$ cat src/rtl/dma_stream_fifo.sv
// Per-stream byte-granular circular FIFO. It accepts 1/2/4-byte pushes and serves 1/2/4-byte pops.
// Optional threshold output is enabled by defining DMA_FIFO_THRESH_EN.
module dma_stream_fifo #(
   parameter int fifo_size = 5
) (
   input  logic                 i_clk,
   input  logic                 i_reset,
   input  logic                 i_clear,
   input  logic                 i_wr_en,
   input  logic [1:0]           i_wr_size,
   input  logic [31:0]          i_wr_data,
   output logic                 o_wr_ready,
   input  logic                 i_rd_en,
   input  logic [1:0]           i_rd_size,
   output logic [31:0]          o_rd_data,
   output logic                 o_rd_valid,
   output logic [fifo_size:0]   o_left_bytes,
   output logic                 o_empty,
   output logic                 o_full,
`ifdef DMA_FIFO_THRESH_EN
   input  logic [1:0]           i_fth,
   output logic                 o_fth_hit,
`endif
   output logic                 o_err
);
   localparam int DEPTH = 1 << fifo_size;
   localparam int PW    = fifo_size;
   localparam int CW    = fifo_size + 1;

   logic [7:0]    mem_q [DEPTH];
   logic [7:0]    mem_d [DEPTH];
   logic [PW-1:0] wr_ptr_q, wr_ptr_d, rd_ptr_q, rd_ptr_d;
   logic [CW-1:0] count_q, count_d, free_bytes;
   logic          err_q, err_d;
   logic [2:0]    nwr, nrd;
   logic          wr_fire, rd_fire;

   // Illegal encoding maps to zero bytes, so it can never satisfy ready/valid.
   function automatic logic [2:0] size_bytes(input logic [1:0] s);
      case (s)
         2'd0:    return 3'd1;
         2'd1:    return 3'd2;
         2'd2:    return 3'd4;
         default: return 3'd0;
      endcase
   endfunction

   always_comb begin
      nwr        = size_bytes(i_wr_size);
      nrd        = size_bytes(i_rd_size);
      free_bytes = CW'(DEPTH) - count_q;
      o_wr_ready = (nwr != 3'd0) && (free_bytes >= CW'(nwr));
      o_rd_valid = (nrd != 3'd0) && (count_q >= CW'(nrd));
      wr_fire    = i_wr_en && o_wr_ready;
      rd_fire    = i_rd_en && o_rd_valid;

      o_rd_data = '0;
      if (o_rd_valid) begin
         for (int k = 0; k < 4; k++) begin
            if (k < int'(nrd)) o_rd_data[8*k +: 8] = mem_q[PW'(rd_ptr_q + PW'(k))];
         end
      end

      mem_d    = mem_q;
      wr_ptr_d = wr_ptr_q;
      rd_ptr_d = rd_ptr_q;
      count_d  = count_q;
      err_d    = err_q;
      if (i_clear) begin
         wr_ptr_d = '0;
         rd_ptr_d = '0;
         count_d  = '0;
         err_d    = 1'b0;
      end else begin
         if (wr_fire) begin
            for (int k = 0; k < 4; k++) begin
               if (k < int'(nwr)) mem_d[PW'(wr_ptr_q + PW'(k))] = i_wr_data[8*k +: 8];
            end
            wr_ptr_d = wr_ptr_q + PW'(nwr);
         end
         if (rd_fire) rd_ptr_d = rd_ptr_q + PW'(nrd);
         // Both sides judged against the pre-cycle count; no same-cycle bypass.
         count_d = count_q + (wr_fire ? CW'(nwr) : CW'(0)) - (rd_fire ? CW'(nrd) : CW'(0));
         err_d   = err_q | (i_wr_en && i_wr_size == 2'd3) | (i_rd_en && i_rd_size == 2'd3);
      end
   end

   always_ff @(posedge i_clk) begin
      if (i_reset) begin
         wr_ptr_q <= '0;
         rd_ptr_q <= '0;
         count_q  <= '0;
         err_q    <= 1'b0;
      end else begin
         wr_ptr_q <= wr_ptr_d;
         rd_ptr_q <= rd_ptr_d;
         count_q  <= count_d;
         err_q    <= err_d;
      end
   end

   always_ff @(posedge i_clk) begin
      mem_q <= mem_d;
   end

   assign o_left_bytes = count_q;
   assign o_empty      = (count_q == '0);
   assign o_full       = (count_q == CW'(DEPTH));
   assign o_err        = err_q;

`ifdef DMA_FIFO_THRESH_EN
   logic [CW-1:0] thresh;
   assign thresh    = CW'((int'(i_fth) + 1) * (DEPTH / 4));
   assign o_fth_hit = (count_q >= thresh);
`endif
endmodule

$ cat config.mk
export PLATFORM = ihp-sg13g2
export DESIGN_NAME = dma_stream_fifo
export DESIGN_NICKNAME = d
export VERILOG_FILES = /design/src/rtl/dma_stream_fifo.sv
export SDC_FILE = /design/constraint.sdc
export NUM_CORES = 2
export LEC_CHECK = 0
export BUFFER_PORTS_ARGS = -buffer_cell sg13g2_buf_2
export CORE_MARGIN = 30
export CORE_UTILIZATION = 45
export DETAILED_ROUTE_END_ITERATION = 12
export HOLD_SLACK_MARGIN = 0.15
export PLACE_DENSITY = 0.6
export SLEW_MARGIN = 10
export SYNTH_ARGS = -nofsm -noshare
export SYNTH_HDL_FRONTEND = slang
export SYNTH_SLANG_ARGS = --single-unit
$ cat constraint.sdc
create_clock -name i_clk -period 3.4 [get_ports i_clk]
set_input_delay 0 -clock i_clk [delete_from_list [all_inputs] [get_ports i_clk]]
set_output_delay 0 -clock i_clk [all_outputs]
set_load 0.05 [all_outputs]
==> impl_metrics.yaml <==
synth:
  synth_top_area_share_pct: 23.3
  yosys_most_used_dff: "dfrbpq_1"
  synth.area.top_cells: "dfrbpq_1 (23%), mux2_1 (18%), mux4_1 (8.6%)"
  netlist-cell-type-count: 39
  netlist_instances: 4128
  synth.avg_cell_area_um2: 13.9
  yosys_register_bits: 273
  synth_area_leader_cell: "dfrbpq_1"
  yosysWarnings: 1
  seq_area_frac_synth_pct: 23.3
  syn_area_mm2: 0.0574
global_routing:
  grt.total_usage_pct: 14.1
  first_global_vias: 31172
  antenna_found_initial: 0
  metal3_usage_pct: 24.9
  grt_pass1_wl_um: 268000
  metal4_usage_pct: 1.84
  metal2_usage_pct: 29.7
  grt_busiest_layer: "Metal2"
  grt_max_degree: 9
  grt-ovfl-total: 0
drt:
  drc_errors: 0
  wl_per_cell_um: 44.0
  via_count: 32913
  wl_um: 194000
  vias_per_cell: 7.48
  antenna_left: 0
  dr.first_iter.drc_count: 3238
  firstDrtPassIters: 5
cts:
  cts.sinks: 273
  numCtsBuffers: 44
  h-tree-depth: 3
  postCtsSetupRepairBufs: 0
  postCtsHoldBufs: 36
  clk_latency_ps: 300
  clk_pin_slew_ps: 30
  cts_root_buf: "buf_16"
  cts_tree: "done"
  ctsResizeCount: 0
  clock_path_buffers: 3
floorplan:
  initial_core_util_pct: 45.3
  die_h_um: 417
  coreArea_mm2: 0.127
  ios: 84
  tap_cells: 0
  rows: 94
  die_area_mm2: 0.174
  die_w_um: 417
critical_path:
  worstPathMaxFanout: 8
  required_ps: 3400
  cp-end-kind: "output pin"
  arrival_ps: 2950
  path_class: "register to output pin"
  start_kind: "register"
timing:
  hold_viol: 0
  setup_viol: 0
  fmax_ghz: 0.339
  fin_crit_sh_pct: 86.8
  setup-tns-final_ps: 0
  worstMarginPinSlew_ps: 1100
  fin_skew_ps: 15.7
  slew_headroom_pct: 56.2
  drv_fanout: 0
  period_needed_ps: 2950
  rsz0062_at_grt: "no"
  slew_viol_final: 0
job:
  drv_cap: 0
layout:
  drive_gt1_share_pct: 4.00
  area_growth_pct: 4.42
  nets: 4435
  diodes: 0
placed_design:
  place_congestion: 0.601
  dp_hpwl_um: 158000
  numPortBuffers: 83
power_and_ir_drop:
  ir_drop_v: 0.0106
  fin_total_pwr_uw: 10900
  power_density_mw_per_mm2: 182
  total_leakage_power_uw: 4.42
worst_hold_path:
  min_path_type: "input port to register"
outcome:
  outcome: "finished, final reports clean"
sequential cells by signal (all words and copies together), names as in the netlist:
register and cells:
o_left_bytes 6, mem_q 256, wr_ptr_q 5, rd_ptr_q 5, o_err 1
layout make-up:
| class | count | area, um2 |
|---|---|---|
| clock buffer | 50 | 2270 |
| clock inverter | 1 | 5.44 |
| fill | 7742 | 66800 |
| inverter | 77 | 428 |
| multi-input combinational | 3056 | 36500 |
| sequential | 273 | 13400 |
| tie | 273 | 1980 |
| timing repair buffer | 669 | 5380 |
metal layers:
metal,vias up,wire length (um)
Metal5,-,2670
Metal4,160,20900
Metal3,2225,94400
Metal2,15701,75500
Metal1,14827,-
path summary, 6_finish.rpt:
check / end / slack (ps) / start / depth (start not counted)
setup / recovery: o_rd_data[19] / 450 / rd_ptr_q[0]$_SDFFE_PP0P_ / 14
hold / removal: mem_q[0]$_DFFE_PP_ / 210 / i_wr_data[0] / 6
setup reg to reg: mem_q[226]$_DFFE_PP_ / 830 / o_left_bytes[3]$_SDFF_PP0_ / 11
hold reg to reg: mem_q[199]$_DFFE_PP_ / 330 / mem_q[199]$_DFFE_PP_ / 2
worst max-delay path, cell delays in order (launching register included):
cell      delay (ps)
dfrbpq_1         240
buf_1            210
buf_1            240
buf_1            220
buf_1            240
buf_1            260
buf_1            200
buf_1            210
a21oi_1          100
a22oi_1          110
o21ai_1           70
a221oi_1         170
a22oi_1          100
nor2_1           100
buf_2            170
power by group:
part | internal [uW] | total [uW] | switching, uW
Sequential | 4750 | 5220 | 464
Clock | 2140 | 3330 | 1180
Combinational | 1070 | 2370 | 1300
Total | 7960 | 10900 | 2950
stage by stage:
step	instances	cell area [um2]	worst slack, ps	utilization [%]	hold slack (ps)
floorplan	4400	59400	1660	-	220
CTS	4398	59900	457	47.3	154
finish	4399	60000	450	47.3	209
detailed placement	4311	57100	823	45.0	252
global route	4399	60000	287	47.3	179
global placement	4311	57100	828	45.0	244
cells in the final DEF, fill, tap and decap left out, types with 2 or more instances in the layout:
cell / n
nor4_2: 2
nand3b_1: 6
or2_1: 42
inv_1: 73
mux2_1: 583
xor2_1: 6
nor2_2: 11
nand2b_1: 75
nor3_2: 7
a22oi_1: 73
nand3_1: 127
buf_2: 89
nand4_1: 9
or3_1: 18
a21oi_1: 247
or4_1: 6
buf_1: 541
nor4_1: 94
inv_2: 5
nand2_1: 338
buf_16: 50
and2_1: 40
nor2b_2: 3
nor2_1: 524
nor3_1: 47
a21o_1: 104
mux4_1: 129
tiehi: 273
a221oi_1: 43
dlygate4sd3_1: 37
xnor2_1: 21
nor2b_1: 48
nand2_2: 5
o21ai_1: 444
dfrbpq_1: 273
cell usage after synthesis (all sizes together) (54+ instances only):
master / number
a21o: 104
a21oi: 248
a22oi: 73
buf: 721
dfrbpq: 273
inv: 77
mux2: 583
mux4: 129
nand2: 343
nand2b: 75
nand3: 127
nor2: 535
nor3: 54
nor4: 96
o21ai: 444
logic make-up (layout without fill, tap and decap cells):
kind of cell / after synthesis / count (layout) / synth area share (%)
and+or+nand+nor: 1405 / 1405 / 20.2
buffers and inverters: 798 / 797 / 13.1
xor gates and xnor gates: 27 / 27 / 0.683
AOI/OAI and AO/OA: 912 / 912 / 15.7
muxes: 712 / 712 / 27.0
other: 1 / 273 / 0.0126
DFF: 273 / 273 / 23.3
(Power assumes the default switching activity.)
